### src/rtl/uart_cmd_pkg.sv
// Shared constants, state/response encodings and
// hex helpers for the UART command executor.
package uart_cmd_pkg;

  localparam logic [7:0] CH_CR = 8'h0D;
  localparam logic [7:0] CH_LF = 8'h0A;
  localparam logic [7:0] CH_SP = 8'h20;
  localparam logic [7:0] CH_R  = 8'h72;
  localparam logic [7:0] CH_W  = 8'h77;
  localparam logic [7:0] CH_O  = 8'h4F;
  localparam logic [7:0] CH_K  = 8'h4B;
  localparam logic [7:0] CH_E  = 8'h45;
  localparam logic [7:0] CH_RU = 8'h52;

  typedef enum logic [2:0] {
    S_IDLE,
    S_FETCH,
    S_WAIT,
    S_PARSE,
    S_ERRSKIP,
    S_EXEC,
    S_WRESP,
    S_DONE
  } state_t;

  typedef enum logic [1:0] {
    RSP_NL,
    RSP_OK,
    RSP_VAL,
    RSP_ERR
  } rsp_t;

  typedef struct packed {
    logic       ok;
    logic [3:0] nib;
  } hex_t;

  function automatic hex_t hex2nib(
    input logic [7:0] c
  );
    hex_t r;
    r.ok  = 1'b1;
    r.nib = 4'h0;
    unique case (1'b1)
      (c >= 8'h30 && c <= 8'h39):
        r.nib = c[3:0];
      (c >= 8'h41 && c <= 8'h46),
      (c >= 8'h61 && c <= 8'h66):
        r.nib = c[3:0] + 4'd9;
      default:
        r.ok = 1'b0;
    endcase
    return r;
  endfunction

  function automatic logic [7:0] nib2hex(
    input logic [3:0] n
  );
    if (n < 4'd10)
      return {4'h3, n};
    return 8'h37 + {4'h0, n};
  endfunction

endpackage

### src/rtl/uart_cmd_executor_resp.sv
// Streams one response template into the
// TX area of the shared RAM, one byte per cycle.
module uart_resp_writer
  import uart_cmd_pkg::*;
#(
  parameter int WIDTH      = 8,
  parameter int AW         = 9,
  parameter int TXSTR_BASE = 128
) (
  input  logic             clk,
  input  logic             rst_n,
  input  logic             start,
  input  rsp_t             code,
  input  logic [7:0]       val,
  output logic [AW-1:0]    addr,
  output logic [WIDTH-1:0] din,
  output logic             we,
  output logic             last,
  output logic [AW-1:0]    len
);

  rsp_t             code_q, code_d;
  logic [7:0]       val_q, val_d;
  logic [2:0]       j_q, j_d;
  logic             act_q, act_d;
  logic [AW-1:0]    addr_q, addr_d;
  logic [WIDTH-1:0] din_q, din_d;
  logic             we_q, we_d;

  function automatic logic [2:0] rlen(
    input rsp_t c
  );
    case (c)
      RSP_NL:  return 3'd2;
      RSP_ERR: return 3'd5;
      default: return 3'd4;
    endcase
  endfunction

  function automatic logic [7:0] tmpl(
    input rsp_t       c,
    input logic [7:0] v,
    input logic [2:0] j
  );
    logic [7:0] b;
    b = CH_LF;
    case (c)
      RSP_NL:
        if (j == 3'd0) b = CH_CR;
      RSP_OK:
        case (j)
          3'd0: b = CH_O;
          3'd1: b = CH_K;
          3'd2: b = CH_CR;
          default: b = CH_LF;
        endcase
      RSP_VAL:
        case (j)
          3'd0: b = nib2hex(v[7:4]);
          3'd1: b = nib2hex(v[3:0]);
          3'd2: b = CH_CR;
          default: b = CH_LF;
        endcase
      default:
        case (j)
          3'd0: b = CH_E;
          3'd1, 3'd2: b = CH_RU;
          3'd3: b = CH_CR;
          default: b = CH_LF;
        endcase
    endcase
    return b;
  endfunction

  assign last = act_q && (j_q == rlen(code_q) - 3'd1);
  assign len  = AW'(rlen(code_q));
  assign addr = addr_q;
  assign din  = din_q;
  assign we   = we_q;

  // latch template on start, then emit byte j each cycle
  always_comb begin
    code_d = code_q;
    val_d  = val_q;
    j_d    = j_q;
    act_d  = act_q;
    addr_d = addr_q;
    din_d  = din_q;
    we_d   = 1'b0;
    if (start) begin
      code_d = code;
      val_d  = val;
      j_d    = 3'd0;
      act_d  = 1'b1;
    end else if (act_q) begin
      addr_d = AW'(TXSTR_BASE) + AW'(j_q);
      din_d  = WIDTH'(tmpl(code_q, val_q, j_q));
      we_d   = 1'b1;
      j_d    = j_q + 3'd1;
      if (last) act_d = 1'b0;
    end
  end

  // writer state registers
  always_ff @(posedge clk or negedge rst_n) begin
    if (!rst_n) begin
      code_q <= RSP_NL;
      val_q  <= '0;
      j_q    <= '0;
      act_q  <= 1'b0;
      addr_q <= '0;
      din_q  <= '0;
      we_q   <= 1'b0;
    end else begin
      code_q <= code_d;
      val_q  <= val_d;
      j_q    <= j_d;
      act_q  <= act_d;
      addr_q <= addr_d;
      din_q  <= din_d;
      we_q   <= we_d;
    end
  end

endmodule

### src/rtl/uart_cmd_executor.sv
// Reads a command line from RAM, runs r/w register
// accesses and writes an ASCII reply back to RAM.
module uart_cmd_executor
  import uart_cmd_pkg::*;
#(
  parameter int WIDTH      = 8,
  parameter int LEN        = 256,
  parameter int RXSTR_BASE = 0,
  parameter int TXSTR_BASE = 128,
  parameter int NREG       = 16,
  parameter int AW         = $clog2(LEN-1) + 1
) (
  input  logic              clk,
  input  logic              rst_n,
  input  logic              cmd_valid,
  input  logic [AW-1:0]     cmd_len,
  output logic              msg_valid,
  output logic [AW-1:0]     msg_len,
  output logic              busy,
  output logic [AW-1:0]     addr,
  output logic [WIDTH-1:0]  din,
  input  logic [WIDTH-1:0]  dout,
  output logic              we,
  output logic [8*NREG-1:0] reg_out
);

  state_t        state_q;
  logic          busy_q;
  logic          msg_valid_q;
  logic [AW-1:0] msg_len_q;
  logic [AW-1:0] rd_addr_q;
  logic [AW-1:0] idx_q;
  logic [AW-1:0] len_q;
  logic [2:0]    pos_q;
  logic          op_w_q;
  logic          err_q;
  logic [3:0]    ridx_q;
  logic [7:0]    data_q;
  logic [7:0]    regs_q [NREG];

  logic [7:0]    p_byte;
  logic [7:0]    p_lc;
  hex_t          p_hex;
  logic          p_term;
  logic          p_bad;
  logic          p_end;
  rsp_t          code;
  logic [AW-1:0] w_addr;
  logic [AW-1:0] w_len;
  logic          w_we;
  logic          w_last;
  logic          w_own;

  assign msg_valid = msg_valid_q;
  assign msg_len   = msg_len_q;
  assign busy      = busy_q;
  assign w_own     = (state_q == S_WRESP)
                  || (state_q == S_DONE);
  assign addr      = w_own ? w_addr : rd_addr_q;
  assign we        = w_we;
  assign p_end     = (idx_q + AW'(1)) == len_q;

  // flatten register file for the port
  always_comb begin
    reg_out = '0;
    for (int k = 0; k < NREG; k++)
      reg_out[8*k +: 8] = regs_q[k];
  end

  // classify the current byte by its position
  always_comb begin
    p_byte = dout[7:0];
    p_lc   = p_byte | 8'h20;
    p_hex  = hex2nib(p_byte);
    p_term = (p_byte == CH_CR)
          || (p_byte == CH_LF);
    case (pos_q)
      3'd0: p_bad = !(p_lc == CH_R
                   || p_lc == CH_W);
      3'd1: p_bad = p_byte != CH_SP;
      3'd2: p_bad = !p_hex.ok
                 || int'(p_hex.nib) >= NREG;
      3'd3: p_bad = !op_w_q
                 || p_byte != CH_SP;
      3'd4,
      3'd5: p_bad = !p_hex.ok;
      default: p_bad = 1'b1;
    endcase
  end

  // pick the reply from the final parse state
  always_comb begin
    code = RSP_ERR;
    if (len_q <= AW'(1))
      code = RSP_NL;
    else if (err_q)
      code = RSP_ERR;
    else if (pos_q == 3'd0)
      code = RSP_NL;
    else if (!op_w_q && pos_q == 3'd3)
      code = RSP_VAL;
    else if (op_w_q && pos_q == 3'd6)
      code = RSP_OK;
  end

  uart_resp_writer #(
    .WIDTH      (WIDTH),
    .AW         (AW),
    .TXSTR_BASE (TXSTR_BASE)
  ) u_resp (
    .clk   (clk),
    .rst_n (rst_n),
    .start (state_q == S_EXEC),
    .code  (code),
    .val   (regs_q[ridx_q]),
    .addr  (w_addr),
    .din   (din),
    .we    (w_we),
    .last  (w_last),
    .len   (w_len)
  );

  // command fetch / parse / execute sequencer
  always_ff @(posedge clk or negedge rst_n) begin
    if (!rst_n) begin
      state_q     <= S_IDLE;
      busy_q      <= 1'b0;
      msg_valid_q <= 1'b0;
      msg_len_q   <= '0;
      rd_addr_q   <= '0;
      idx_q       <= '0;
      len_q       <= '0;
      pos_q       <= '0;
      op_w_q      <= 1'b0;
      err_q       <= 1'b0;
      ridx_q      <= '0;
      data_q      <= '0;
      for (int k = 0; k < NREG; k++)
        regs_q[k] <= '0;
    end else begin
      msg_valid_q <= 1'b0;
      case (state_q)
        S_IDLE:
          if (cmd_valid) begin
            len_q   <= cmd_len;
            idx_q   <= '0;
            pos_q   <= '0;
            op_w_q  <= 1'b0;
            err_q   <= 1'b0;
            ridx_q  <= '0;
            data_q  <= '0;
            busy_q  <= 1'b1;
            state_q <= S_FETCH;
          end
        S_FETCH: begin
          rd_addr_q <= AW'(RXSTR_BASE) + idx_q;
          state_q   <= S_WAIT;
        end
        S_WAIT:
          state_q <= S_PARSE;
        S_PARSE:
          if (p_term) begin
            state_q <= S_EXEC;
          end else begin
            case (pos_q)
              3'd0: op_w_q <= p_lc == CH_W;
              3'd2: ridx_q <= p_hex.nib;
              3'd4: data_q[7:4] <= p_hex.nib;
              3'd5: data_q[3:0] <= p_hex.nib;
              default: ;
            endcase
            pos_q <= pos_q + 3'd1;
            if (p_bad) err_q <= 1'b1;
            if (p_end)
              state_q <= S_EXEC;
            else if (p_bad)
              state_q <= S_ERRSKIP;
            else begin
              idx_q   <= idx_q + AW'(1);
              state_q <= S_FETCH;
            end
          end
        S_ERRSKIP: begin
          err_q   <= 1'b1;
          state_q <= S_EXEC;
        end
        S_EXEC: begin
          if (code == RSP_OK)
            regs_q[ridx_q] <= data_q;
          state_q <= S_WRESP;
        end
        S_WRESP:
          if (w_last) state_q <= S_DONE;
        S_DONE: begin
          msg_len_q   <= w_len;
          msg_valid_q <= 1'b1;
          busy_q      <= 1'b0;
          state_q     <= S_IDLE;
        end
        default:
          state_q <= S_IDLE;
      endcase
    end
  end

endmodule
### config.mk
export PLATFORM = asap7
export DESIGN_NAME = uart_cmd_executor
export DESIGN_NICKNAME = d
export VERILOG_FILES = /design/src/rtl/uart_cmd_pkg.sv /design/src/rtl/uart_cmd_executor_resp.sv /design/src/rtl/uart_cmd_executor.sv
export SDC_FILE = /design/constraint.sdc
export NUM_CORES = 1
export LEC_CHECK = 0
export ABC_AREA = 1
export BUFFER_PORTS_ARGS = -buffer_cell BUFx2_ASAP7_75t_R
export CORE_ASPECT_RATIO = 1.75
export CORE_MARGIN = 2
export CORE_UTILIZATION = 45
export CORNER = BC
export CTS_CLUSTER_SIZE = 12
export DETAILED_ROUTE_END_ITERATION = 16
export GPL_ROUTABILITY_DRIVEN = 0
export PLACE_DENSITY = 0.68
export SLEW_MARGIN = 20
export SYNTH_ARGS = -nofsm -noshare
export SYNTH_HDL_FRONTEND = slang
export SYNTH_SLANG_ARGS = --single-unit
### constraint.sdc
# times in ps, capacitances in fF
create_clock -name clk -period 560 [get_ports clk]
set_clock_uncertainty 10 [all_clocks]
set_input_delay 28 -clock clk [delete_from_list [all_inputs] [get_ports clk]]
set_output_delay 28 -clock clk [all_outputs]
set_load 5 [all_outputs]
# After elaboration in Yosys (flattened, before gate mapping)
# Index checks and enable logic that the tools add are counted.
# classes
eq_ne	37
add_sub_neg	8
order_cmp	11
mux	75
n_bitwise	2
n_reduce_logical	38
# op_table
cell	n
$bwmux 128	1
$mux 8	9
$pmux 8 s3	2
$mux 9	5
$pmux 7 s3	2
$bmux 8 s4	1
$demux 8 s4	1
$mux 3	10
$pmux 3 s8	1
$mux 1	23
$eq 3x3->1 const B	7
$mux 4	5
$reduce_and 4->1	5
$eq 3x2->1 const B	6
$ne 2x2->1 const B	9
$pmux 9 s2	1
$eq 8x4->1 const B	2
$ge 8x7->1 const B	2
$le 8x7->1 const B	2
$pmux 4 s2	2
$pmux 8 s2	1
$add 6x4->7 const A	2
$eq 7x6->1 const B	2
$pmux 3 s2	2
36 further kinds	68
# totals
output_inout_bits	157
wordCells	207
reg_bits	212
inputBits	20

# Depth between registers and ports, before layout
# Gate-level depths: netlist (run 1).
# logic_depth
ltp_word	10
depth_mapped	13
mapped_depth_nobuf	12

# By module
# Synthesis (run 1) repeated with hierarchy kept, for this count alone.
# unflattened
hier_cells	1454
area_unflattened_um2	199.134
# modules_own_cells
mod	cells_per_inst	instances	area_each_um2
uart_cmd_executor	1261	1	174.100
uart_resp_writer	193	1	25.034

# Least setup slack after synthesis (run 1)
# No wires, ideal clock.
# synth_timing
path_type	register to register
start	reg idx_q[2]
end	reg idx_q[0]
synth_period_minus_slack_ps	253.1
setup_ps	15.0
setup_slack_ps	306.9
t_arrival_ps	228.0
stages_incl_launch_ff	13
path_buffers	0
required_ps	535.0
cell_sequence	DFFASRHQNx1 > NOR2x1 > NAND2x2 > INVx5 > NAND2x2 > NAND2x2 > NOR2x2 > OAI21x1 > INVx2 > NAND3x1 > OAI21x1 > OAI21x1 > NAND2x2
# synth_between
elab_chain_len	4
# synth_rtl
item	line_no	rtl
from (decl)	uart_cmd_executor.sv:32	logic [AW-1:0] idx_q;
from (signal assigned)	uart_cmd_executor.sv:179	idx_q <= idx_q + AW'(1);
$add 9x1->9	uart_cmd_executor.sv:61	assign p_end = (idx_q + AW'(1)) == len_q;
$eq 9x9->1	uart_cmd_executor.sv:61	
$ne 2x2->1 (no line)	n/a	
$reduce_and 5->1 (no line)	n/a	
# Every way passes these cells.
# A chain may end at the register's enable or synchronous reset.

# Worst setup path after layout (run 1)
# layout_timing
start	reg state_q[1]
end	reg ridx_q[1]
# layout_between
elab_chain_len	3
# layout_rtl
item	line_no	rtl
from (decl)	uart_cmd_executor.sv:27	state_t state_q;
from (signal assigned)	uart_cmd_executor.sv:126	state_q <= S_IDLE;
from (signal assigned)	uart_cmd_executor.sv:153	state_q <= S_FETCH;
from (signal assigned)	uart_cmd_executor.sv:157	state_q <= S_WAIT;
$eq 3x2->1 or $logic_not 3->1 (tied branches)	uart_cmd_executor.sv:142	case (state_q)
$ne 2x2->1 (no line) or $reduce_bool 2->1 (tied branches)	n/a	
$reduce_and 4->1 (no line)	n/a	
to (signal assigned)	uart_cmd_executor.sv:167	3'd2: ridx_q <= p_hex.nib;
to (decl)	uart_cmd_executor.sv:37	logic [3:0] ridx_q;
# Several ways; a longest one is shown, not always the timed one.

==> results of run 1 <==
-- state kept, by name, summed over array words and instances (netlist names) --
register and flops:
busy 1, data_q 8, err_q 1, idx_q 9, len_q 9, msg_len 3, msg_valid 1, op_w_q 1
pos_q 3, rd_addr_q 9, reg_out 128, ridx_q 4, state_q 3, u_resp.act_q 1, u_resp.addr 4, u_resp.code_q 2
u_resp.din 7, u_resp.j_q 3, u_resp.val_q 8, u_resp.we 1
-- cell type report --
type                    instances  area (µm²)
clock buffers                  21        6.30
clock inverters                 2       0.496
fillers                      2065         174
inverters                     232        10.4
multi-input cells             741        77.0
flip-flops and latches        206        78.1
well taps                     190        5.54
tie cells                     213        9.32
repair buffers                217        15.9
-- layer usage --
metal | global-route usage, % | part of all wire, % | routed length (µm) | vias to the layer above
M1 | - | - | - | 4572
M2 | 19.5 | 33 | 1460 | 6956
M3 | 20.0 | 52 | 2290 | 814
M4 | 3.72 | 12 | 517 | 118
M5 | 2.10 | 3.2 | 139 | 0
M6 | 0 | 0 | 0 | 0
M7 | 0 | 0 | 0 | -
-- worst register-to-register path, stage by stage, from the launching register on --
cell,delay [ps]
DFFASRHQNx1,56
NOR2x1,25
NAND2x1,39
INVx2,40
AND3x1,31
NOR2x1,24
NAND2x2,37
INVx3,40
NAND2x2,36
NAND2x1,14
OAI21x1,8
-- kinds of logic (layout without fill, tap and decap cells) --
| family | after synthesis | count (layout) |
|---|---|---|
| other | 2 | 213 |
| buffers and inverters | 303 | 472 |
| AND/OR/NAND/NOR | 368 | 368 |
| flip-flops | 206 | 206 |
| XOR/XNOR | 7 | 7 |
| AO/OA/AOI/OAI | 366 | 366 |
-- synthesized netlist by cell type (all sizes together) (4+ instances only) --
cell / instances
NAND2: 69
AOI221: 7
AND3: 33
AOI21: 31
OA211: 4
DFFASRHQN: 206
BUF: 71
OAI21: 42
OA21: 24
XOR2: 4
AO21: 181
AO22: 46
AO221: 22
OR4: 9
NAND3: 18
NOR2: 207
AND2: 17
INV: 232
NOR3: 7
-- worst paths after layout --
kind                                            end                    from  slack [ps]  cells past startpoint
setup / recovery              ridx_q[1]$_DFFE_PN0P_  state_q[1]$_DFFE_PN0P_         182                     10
hold / removal             rd_addr_q[5]$_DFFE_PN0P_                   rst_n          -2                      3
setup reg to reg              ridx_q[1]$_DFFE_PN0P_  state_q[1]$_DFFE_PN0P_         182                     10
hold reg to reg              msg_len[2]$_DFFE_PN0P_  msg_len[2]$_DFFE_PN0P_          28                      1
max in group asynchronous   reg_out[18]$_DFFE_PN0P_                   rst_n         405                      4
min in group clk              data_q[0]$_DFFE_PN0P_                 dout[4]           5                      5
-- repair_timing --
item / CTS / global route
endpoints found under the setup margin: 0 / 0
setup buffers: 0 / 0
hold buffers: 46 / 0
endpoints found under the hold margin: 109 / 0
-- through the flow --
stage	hold WS, ps	cells	instance area (µm²)	total power (W)	setup slack (ps)
floorplan	1.10	1463	181	0.00125	307
global placement	27.6	1753	193	0.00131	204
detailed placement	28.3	1753	193	0.00131	196
CTS	0.418	1822	203	0.00188	189
global route	2.56	1822	203	0.00194	170
finish	-1.79	1822	203	0.00188	182
-- where the power goes --
part	internal (W)	switching, W	total (W)
Clock	0.000322	0.000223	0.000544
Sequential	0.000474	0.000123	0.000596
Combinational	0.000262	0.000475	0.000736
==> metrics.md, run 1 <==
| Metric | Value |
|---|---|
| Post-CTS Resized | `0` |
| Slew @ Worst Pin | `216 ps` |
| Die ar. | `between 500 and 600 µm²` |
| CP Class | `flip-flop to flip-flop` |
| Worst Hold Class | `input port to async pin` |
| CTS H-tree depth | `1` |
| Pre-Repair DR Iteration Count | `4` |
| Vias in the first global route | `around 11000` |
| DR iter-0 viols | `293` |
| DR vias | `between 10000 and 15000` |
| DR WL/cell | `2.42 µm` |
| XOR/XNOR share of the synthesized area | `0.654%` |
| Yosys top cell area share | `between 40% and 50%` |
| Final Max Slew Viols | `0` |
| Warnings, synthesis | `1` |
| Clk Latency, worst-skew pair | `69 ps` |
| CP delay by family, top | `simple AND/OR/NAND/NOR gates` |
| Clock period minus worst slack | `roughly 380 ps` |
| Final Util | `53.9%` |
| Post-synth cell types | `42` |
| Global Route Usage Sum | `about a tenth` |
| Largest family of logic cells by synthesized area | `compound AO/OA/AOI/OAI gates` |
| Largest cells by area after synthesis | `DFFASRHQNx1, NOR2x1, AO21x1` |
| Netlist Area Pre-Place | `172 µm²` |
| Compound-Gate Fraction of Synth Area | `22.8%` |
| Worst EP arrival | `416 ps` |
| Final hold violations | `1` |
| Die height | `29.8 µm` |
| Max IR drop VDD | `3.91 mV` |
| Most frequent cells in the layout | `INVx1, BUFx2, DFFASRHQNx1, TIEHIx1, NOR2x1` |
| CP startpoint kind | `flip-flop` |
| Worst-path clk slew | `9 ps` |
| CTS sink count | `206` |
| Row count | `95` |
| Post-synthesis adder-cell area fraction | `0%` |
| Inserted Diodes | `0` |
| RSZ-0062 raised after global routing | `no` |
| Max_cap viols | `0` |
| Cell count after synthesis | `~1300` |
| Max transition margin | `about a third` |
| Critical Path Sink Type | `flip-flop` |
| Dpl hpwl | `3.27 mm` |
| Ratio of cells with drive above 1 in the final layout | `21.0%` |
| Io pins | `177` |
| Remaining DRCs | `0` |
| Synth async-reset ratio | `100%` |
| CP bufs+invs | `2` |
| Critical Path RT | `598 ps` |
| Leakage | `approximately 98 nW` |
| Largest net degree at the start of global routing | `82` |
| Commonest non-fill, non-tap cell in the layout | `INVx1` |
| Global-route wire length before repair | `between 6 and 7 mm` |
| Clock Root Buffer | `BUFx8` |
| # port buffers | `about 170` |
| Initial core utilization | `a little under half` |
| Num CTS Buffers | `21` |
| Vias per cell | `6.84` |
| Sequential cell area fraction in the yosys report | `a little under half` |
| Clk buf depth | `3` |
| Final period utilization | `67.5%` |
| Max Fclk | `2640 MHz` |
| Setup TNS Final | `0 ps` |
| CP cell instances | `NOR2x1 -> NAND2x1 -> INVx2 -> AND3x1 -> NOR2x1 -> NAND2x2 -> INVx3 -> NAND2x2 -> NAND2x1 -> OAI21x1` |
| Status | `finished with violations` |
| CP max stage cell | `DFFASRHQNx1` |
| Post-synthesis average cell area | `0.137 µm²` |
| Failing checks | `hold timing` |
| Core area | `~380 µm²` |
| Routed Antenna Nets | `0` |
| Hold WS | `-1.79 ps` |
| Max Fanout on Critical Path | `21` |
| Number of synthesized register bits | `206` |
| Simple-Gate Fraction of Synth Area | `roughly a fifth` |
| Power Density | `slightly above 9000 nW/µm²` |
| Total gr overflow | `0` |
| Nets | `around 1700` |
| Final setup fails | `0` |
| Most area-hungry cell type in the Yosys netlist | `DFFASRHQNx1` |
| Most used DFF post-synth | `DFFASRHQNx1` |
| Area Overhead vs Synth | `18.3%` |
| Chip Width | `18.8 µm` |
| Slowest stage delay, CP | `56 ps` |
| Final wirelength | `approximately 4.4 mm` |
| CTS tree | `built` |
Note: power is estimated with default switching activity, not from simulation.
==> run 2: changes to the inputs <==
Settings changed: PLACE_DENSITY 0.68 to 0.71.
Clock period 560 ps to 307 ps, I/O delays scaled along.
==> metrics.md, run 2 (synthesis results as in run 1) <==
| Metric | Value |
|---|---|
| Status | `completed (was finished with violations)` |
| CTS H-tree depth | `1 (unchanged)` |
| CP cell instances | `NOR2x1 -> NAND2x1 -> INVx2 -> AND3x1 -> NOR2x1 -> NAND2x2 -> INVx3 -> NAND2x2 -> NAND2x1 -> OAI21x1 (unchanged)` |
| Critical Path Sink Type | `flip-flop (unchanged)` |
| Inserted Diodes | `0 (unchanged)` |
| Vias in the first global route | `11600 (was 11300)` |
| Clk buf depth | `3 (unchanged)` |
| DP Area | `195 µm² (was 193 µm²)` |
| Seq pwr share | `31.2% (was 31.8%)` |
| Io pins | `177 (unchanged)` |
| Clock period minus worst slack | `287 ps (was 378 ps)` |
| Max FFs per register | `128 (unchanged)` |
| Global Route Usage Sum | `9.37% (was 9.32%)` |
| Worst-path clk slew | `10 ps (was 9 ps)` |
| RSZ-0062 raised after global routing | `no (unchanged)` |
| Clk Latency, worst-skew pair | `67 ps (was 69 ps)` |
| Row count | `95 (unchanged)` |
| Clock Root Buffer | `BUFx8 (unchanged)` |
| CP startpoint kind | `flip-flop (unchanged)` |
| Switching share of total power | `43.5% (was 43.7%)` |
| DR iter-0 viols | `335 (was 293)` |
| Critical Path RT | `345 ps (was 598 ps)` |
| Total gr overflow | `0 (unchanged)` |
| Fin area | `206 µm² (was 203 µm²)` |
| Remaining DRCs | `0 (unchanged)` |
| Global-route wire length before repair | `6.60 mm (was 6.57 mm)` |
| Gate power share | `40.5% (was 39.2%)` |
| DR WL/cell | `2.39 µm (was 2.42 µm)` |
| Int Pwr | `0.00195 W (was 0.00106 W)` |
| Leakage | `100 nW (was 97.5 nW)` |
| Largest net degree at the start of global routing | `50 (was 82)` |
| Die ar. | `560 µm² (unchanged)` |
| Nets | `1684 (was 1652)` |
| Final wirelength | `4.42 mm (was 4.40 mm)` |
| Ratio of cells with drive above 1 in the final layout | `22.5% (was 21.0%)` |
| Commonest non-fill, non-tap cell in the layout | `BUFx2 (was INVx1)` |
| Max_cap viols | `0 (unchanged)` |
| Power Density | `16800 nW/µm² (was 9240 nW/µm²)` |
| Worst EP arrival | `325 ps (was 416 ps)` |
| Max Fclk | `3480 MHz (was 2640 MHz)` |
| Initial core utilization | `45.5% (unchanged)` |
| Worst setup margin | `19.8 ps (was 182 ps)` |
| Setup WS pre-CTS | `27.5 ps (was 196 ps)` |
| Final setup fails | `0 (unchanged)` |
| Slew @ Worst Pin | `223 ps (was 216 ps)` |
| Max IR drop VDD | `6.82 mV (was 3.91 mV)` |
| Dpl hpwl | `3.35 mm (was 3.27 mm)` |
| Num CTS Buffers | `21 (unchanged)` |
| CP Class | `flip-flop to flip-flop (unchanged)` |
| Setup TNS Final | `0 ps (unchanged)` |
| Chip Width | `18.8 µm (unchanged)` |
| Vias per cell | `6.85 (was 6.84)` |
| CTS tree | `built (unchanged)` |
| Max transition margin | `30.5% (was 32.5%)` |
| Net switching power | `0.00150 W (was 0.000820 W)` |
| Max Fanout on Critical Path | `21 (unchanged)` |
| Routed Antenna Nets | `0 (unchanged)` |
| Slowest stage delay, CP | `55 ps (was 56 ps)` |
| Final Max Slew Viols | `0 (unchanged)` |
| Final period utilization | `93.5% (was 67.5%)` |
| CTS sink count | `206 (unchanged)` |
| Most frequent cells in the layout | `BUFx2, INVx1, DFFASRHQNx1, TIEHIx1, NOR2x1 (was INVx1, BUFx2, DFFASRHQNx1, TIEHIx1, NOR2x1)` |
| Clock power share | `28.3% (was 29.0%)` |
| CP max stage cell | `DFFASRHQNx1 (unchanged)` |
| # port buffers | `169 (unchanged)` |
| Core area | `377 µm² (unchanged)` |
| DR vias | `12700 (was 12500)` |
| Die height | `29.8 µm (unchanged)` |
| Area Overhead vs Synth | `19.9% (was 18.3%)` |
| Final hold violations | `0 (was 1)` |
| Pre-Repair DR Iteration Count | `4 (unchanged)` |
| Worst Hold Class | `input port to async pin (unchanged)` |
==> run 2: cell types whose count changed in the layout (fill, tap and decap cells not counted) <==
cell / delta
BUFx2: +14
BUFx3: +15
BUFx6f: +3
INVx8: -1
==> run 2: layout make-up <==
| type | instances | area, µm² |
|---|---|---|
| Clock buffer | 21 | 6.30 |
| Clock inverter | 1 | 0.350 |
| Fill cell | 2065 | 171 |
| Inverter | 232 | 10.4 |
| Multi-Input combinational cell | 741 | 77.0 |
| Sequential cell | 206 | 78.1 |
| Tap cell | 190 | 5.54 |
| Tie cell | 213 | 9.32 |
| Timing Repair Buffer | 249 | 18.7 |
==> run 2: timing repair <==
action | CTS | global route
hold endpoints to repair | 90 | 0
gates resized for setup | 0 | 0
setup buffers | 0 | 0
hold buffers | 60 | 0
==> run 2: metrics by stage <==
step / power, W / hold WS [ps] / util, % / instances
after floorplan: 0.00228 / -11.6 / - / 1463
final: 0.00345 / 2.09 / 54.6 / 1853
after global routing: 0.00356 / 1.56 / 54.6 / 1853
after detailed placement: 0.00244 / 20.9 / 51.7 / 1771
after global placement: 0.00243 / 20.7 / 51.7 / 1771
after CTS: 0.00346 / 0.209 / 54.6 / 1853
==> run 2: worst paths after layout <==
path	start	cells past startpoint	slack (ps)	endpoint
setup / recovery	state_q[1]$_DFFE_PN0P_	10	20	ridx_q[1]$_DFFE_PN0P_
hold / removal	rst_n	5	2	u_resp.j_q[1]$_DFFE_PN0P_
setup reg to reg	state_q[1]$_DFFE_PN0P_	10	20	ridx_q[1]$_DFFE_PN0P_
hold reg to reg	msg_len[2]$_DFFE_PN0P_	1	28	msg_len[2]$_DFFE_PN0P_
max in group asynchronous	rst_n	5	205	reg_out[89]$_DFFE_PN0P_
min in group clk	dout[0]	6	3	ridx_q[0]$_DFFE_PN0P_
==> run 2: critical path, delay by kind of cell (launching register included) <==
family / cells / cell delay (ps)
flops: 1 / 55
compound gates: 1 / 7
simple gates: 7 / 155
buf+inv: 2 / 37
==> run 2: routing by layer <==
metal / vias up / track usage, % / routed length [µm]
M1: 4635 / - / -
M2: 7103 / 18.5 / 1380
M3: 826 / 21.6 / 2440
M4: 120 / 3.03 / 480
M5: 0 / 1.97 / 123
M6: 0 / 0 / 0
M7: - / 0 / 0
==> run 2: power by group through the flow <==
stage | sequential (W) | combinational [W] | clock [W]
after floorplan | 0.000983 | 0.00130 | 0
after global placement | 0.00108 | 0.00134 | 0
after detailed placement | 0.00109 | 0.00135 | 0
after CTS | 0.00108 | 0.00140 | 0.000985
after global routing | 0.00109 | 0.00146 | 0.00101
final | 0.00108 | 0.00140 | 0.000978
==> run 3: changes to the inputs <==
Settings changed: RECOVER_POWER from default to 100.
==> metrics.md, run 3 (synthesis results as in run 1) <==
| Metric | Value |
|---|---|
| Dpl cells | `1771 (unchanged)` |
| Final hold violations | `0 (unchanged)` |
| Final period utilization | `95.2% (was 93.5%)` |
| Vias in the first global route | `11600 (unchanged)` |
| CP bufs+invs | `2 (unchanged)` |
| Max IR drop VDD | `6.92 mV (was 6.82 mV)` |
| Reg2reg path depth | `12 (was 10)` |
| Power Density | `16800 nW/µm² (about the same)` |
| Num CTS Buffers | `21 (unchanged)` |
| Chip Width | `18.8 µm (unchanged)` |
| Io pins | `177 (unchanged)` |
| Clk buf depth | `3 (unchanged)` |
| Max transition margin | `30.1% (was 30.5%)` |
| Slew @ Worst Pin | `224 ps (was 223 ps)` |
| Most frequent CP cell | `OAI21x1` |
| Final setup fails | `0 (unchanged)` |
| Hold Startpoint | `dout[0]` |
| Reg2reg end | `idx_q[1]$_DFFE_PN0P_ (was ridx_q[1]$_DFFE_PN0P_)` |
| Ratio of cells with drive above 1 in the final layout | `21.3% (was 22.5%)` |
| Dpl hpwl | `3.35 mm (unchanged)` |
| CP startpoint kind | `flip-flop (unchanged)` |
| Row count | `95 (unchanged)` |
| Total gr overflow | `0 (unchanged)` |
| Multi-input gate area | `75.9 µm² (was 77.0 µm²)` |
| Final Max Slew Viols | `0 (unchanged)` |
| Final wirelength | `4.42 mm (about the same)` |
| Nets | `1684 (unchanged)` |
| Storage element area | `78.1 µm² (unchanged)` |
| Vias per cell | `6.79 (was 6.85)` |
| Die ar. | `560 µm² (unchanged)` |
| CTS H-tree depth | `1 (unchanged)` |
| CP delay by family, top | `simple AND/OR/NAND/NOR gates (unchanged)` |
| Remaining DRCs | `0 (unchanged)` |
| DR WL/cell | `2.38 µm (was 2.39 µm)` |
| RSZ-0062 raised after global routing | `no (unchanged)` |
| Critical Path RT | `346 ps (was 345 ps)` |
| Initial core utilization | `45.5% (unchanged)` |
| Most frequent cells in the layout | `BUFx2, INVx1, DFFASRHQNx1, TIEHIx1, NOR2x1 (unchanged)` |
| Area Overhead vs Synth | `19.0% (was 19.9%)` |
| Setup TNS Final | `0 ps (unchanged)` |
| CP cell instances | `NOR2x1 -> NAND2x1 -> INVx5 -> NAND2x1 -> NAND2x2 -> NOR2x2 -> OAI21x1 -> INVx2 -> NAND3x1 -> OAI21x1 -> OAI21x1 -> NAND2x2 (was NOR2x1 -> NAND2x1 -> INVx2 -> AND3x1 -> NOR2x1 -> NAND2x2 -> INVx3 -> NAND2x2 -> NAND2x1 -> OAI21x1)` |
| Inserted Diodes | `0 (unchanged)` |
| Commonest non-fill, non-tap cell in the layout | `BUFx2 (unchanged)` |
| Pre-Repair DR Iteration Count | `4 (unchanged)` |
| Slowest stage delay, CP | `57 ps (was 55 ps)` |
| CP Class | `flip-flop to flip-flop (unchanged)` |
| Max FFs per register | `128 (unchanged)` |
| Global-route wire length before repair | `6.60 mm (unchanged)` |
| Worst EP arrival | `331 ps (was 325 ps)` |
| CTS sink count | `206 (unchanged)` |
| Leakage | `98.2 nW (was 100 nW)` |
| Flop-to-flop setup slack | `15 ps (was 20 ps)` |
| DR iter-0 viols | `331 (was 335)` |
| Max_cap viols | `0 (unchanged)` |
| Clock Root Buffer | `BUFx8 (unchanged)` |
| # port buffers | `169 (unchanged)` |
| Worst Hold Class | `input port to flip-flop (was input port to async pin)` |
| CP max stage cell | `DFFASRHQNx1 (unchanged)` |
| Depth of the worst hold-timing path | `6` |
| WHS Endpoint | `ridx_q[0]$_DFFE_PN0P_` |
| Fillcell total | `2089 (was 2065)` |
| Setup WS pre-CTS | `27.5 ps (unchanged)` |
| Max Fanout on Critical Path | `10 (was 21)` |
| Clock period minus worst slack | `292 ps (was 287 ps)` |
| Max Fclk | `3420 MHz (was 3480 MHz)` |
| Worst-path clk slew | `10 ps (about the same)` |
| Clk Latency, worst-skew pair | `67 ps (about the same)` |
| CTS tree | `built (unchanged)` |
| DR vias | `12600 (was 12700)` |
| Die height | `29.8 µm (unchanged)` |
| Critical Path Sink Type | `flip-flop (unchanged)` |
| Largest net degree at the start of global routing | `50 (unchanged)` |
| Status | `completed (unchanged)` |
| Core area | `377 µm² (unchanged)` |
| Total power | `0.00344 W (was 0.00345 W)` |
| Worst setup margin | `14.7 ps (was 19.8 ps)` |
| Non-filler instance count after layout | `1853 (unchanged)` |
| R2r startpoint | `idx_q[2]$_DFFE_PN0P_ (was state_q[1]$_DFFE_PN0P_)` |
| Routed Antenna Nets | `0 (unchanged)` |
| Global Route Usage Sum | `9.37% (unchanged)` |
## run 3: metrics by stage
step | util, % | hold WS, ps | instance area, µm²
6_report | 54.2 | 2.62 | 204
5_1_grt | 54.2 | 3.87 | 204
4_1_cts | 54.6 | 0.209 | 206
3_5_place_dp | 51.7 | 20.9 | 195
3_3_place_gp | 51.7 | 20.7 | 195
2_1_floorplan | - | -11.6 | 181
## run 3: final cells by class
type                       count  area share, %
inverter                     232           5.07
sequential                   206           38.3
multi-input combinational    741           37.2
clock buffer                  21           3.09
tie                          213           4.56
tap                          190           2.71
timing repair buffer         249           8.96
clock inverter                 1          0.171
## run 3: per-layer routing
layer / routed length, µm / GRT usage, % / part of all wire [%] / vias to the layer above
M5: 122 / 1.97 / 2.8 / 2
M7: 0 / 0 / 0 / -
M6: 1 / 0 / 0.023 / 0
M3: 2440 / 21.6 / 55 / 811
M1: - / - / - / 4635
M4: 484 / 3.03 / 11 / 125
M2: 1370 / 18.5 / 31 / 7006
## run 3: repair_timing
action | CTS | global route
resized for setup | 0 | 0
endpoints found under the hold margin | 90 | 0
setup endpoints to repair | 0 | 0
hold buffers | 60 | 0
setup buffers | 0 | 0
## run 3: power breakdown
part	switching [W]	total (W)	leakage, nW	internal, W
clock network	0.000397	0.000978	6.44	0.000581
registers	0.000212	0.00108	21.2	0.000863
logic	0.000882	0.00138	70.6	0.000502
total	0.00149	0.00344	98.2	0.00195
## run 3: worst max-delay path by stage
stage | from | end | slack (ps) | cells after the start
finish | idx_q[2]$_DFFE_PN0P_ | idx_q[1]$_DFFE_PN0P_ | 15 | 12
global route | state_q[0]$_DFFE_PN0P_ | ridx_q[2]$_DFFE_PN0P_ | 5 | 11
CTS | state_q[1]$_DFFE_PN0P_ | ridx_q[1]$_DFFE_PN0P_ | 20 | 10
detailed placement | state_q[0]$_DFFE_PN0P_ | ridx_q[1]$_DFFE_PN0P_ | 28 | 10
global placement | state_q[0]$_DFFE_PN0P_ | ridx_q[1]$_DFFE_PN0P_ | 31 | 11
floorplan | idx_q[2]$_DFFE_PN0P_ | idx_q[0]$_DFFE_PN0P_ | 54 | 12
## run 3: worst min-delay path, stage by stage
cell and delay (ps):
BUFx2 11, BUFx2 15, BUFx2 15, OAI21x1 9, BUFx2 17, OAI21x1 7
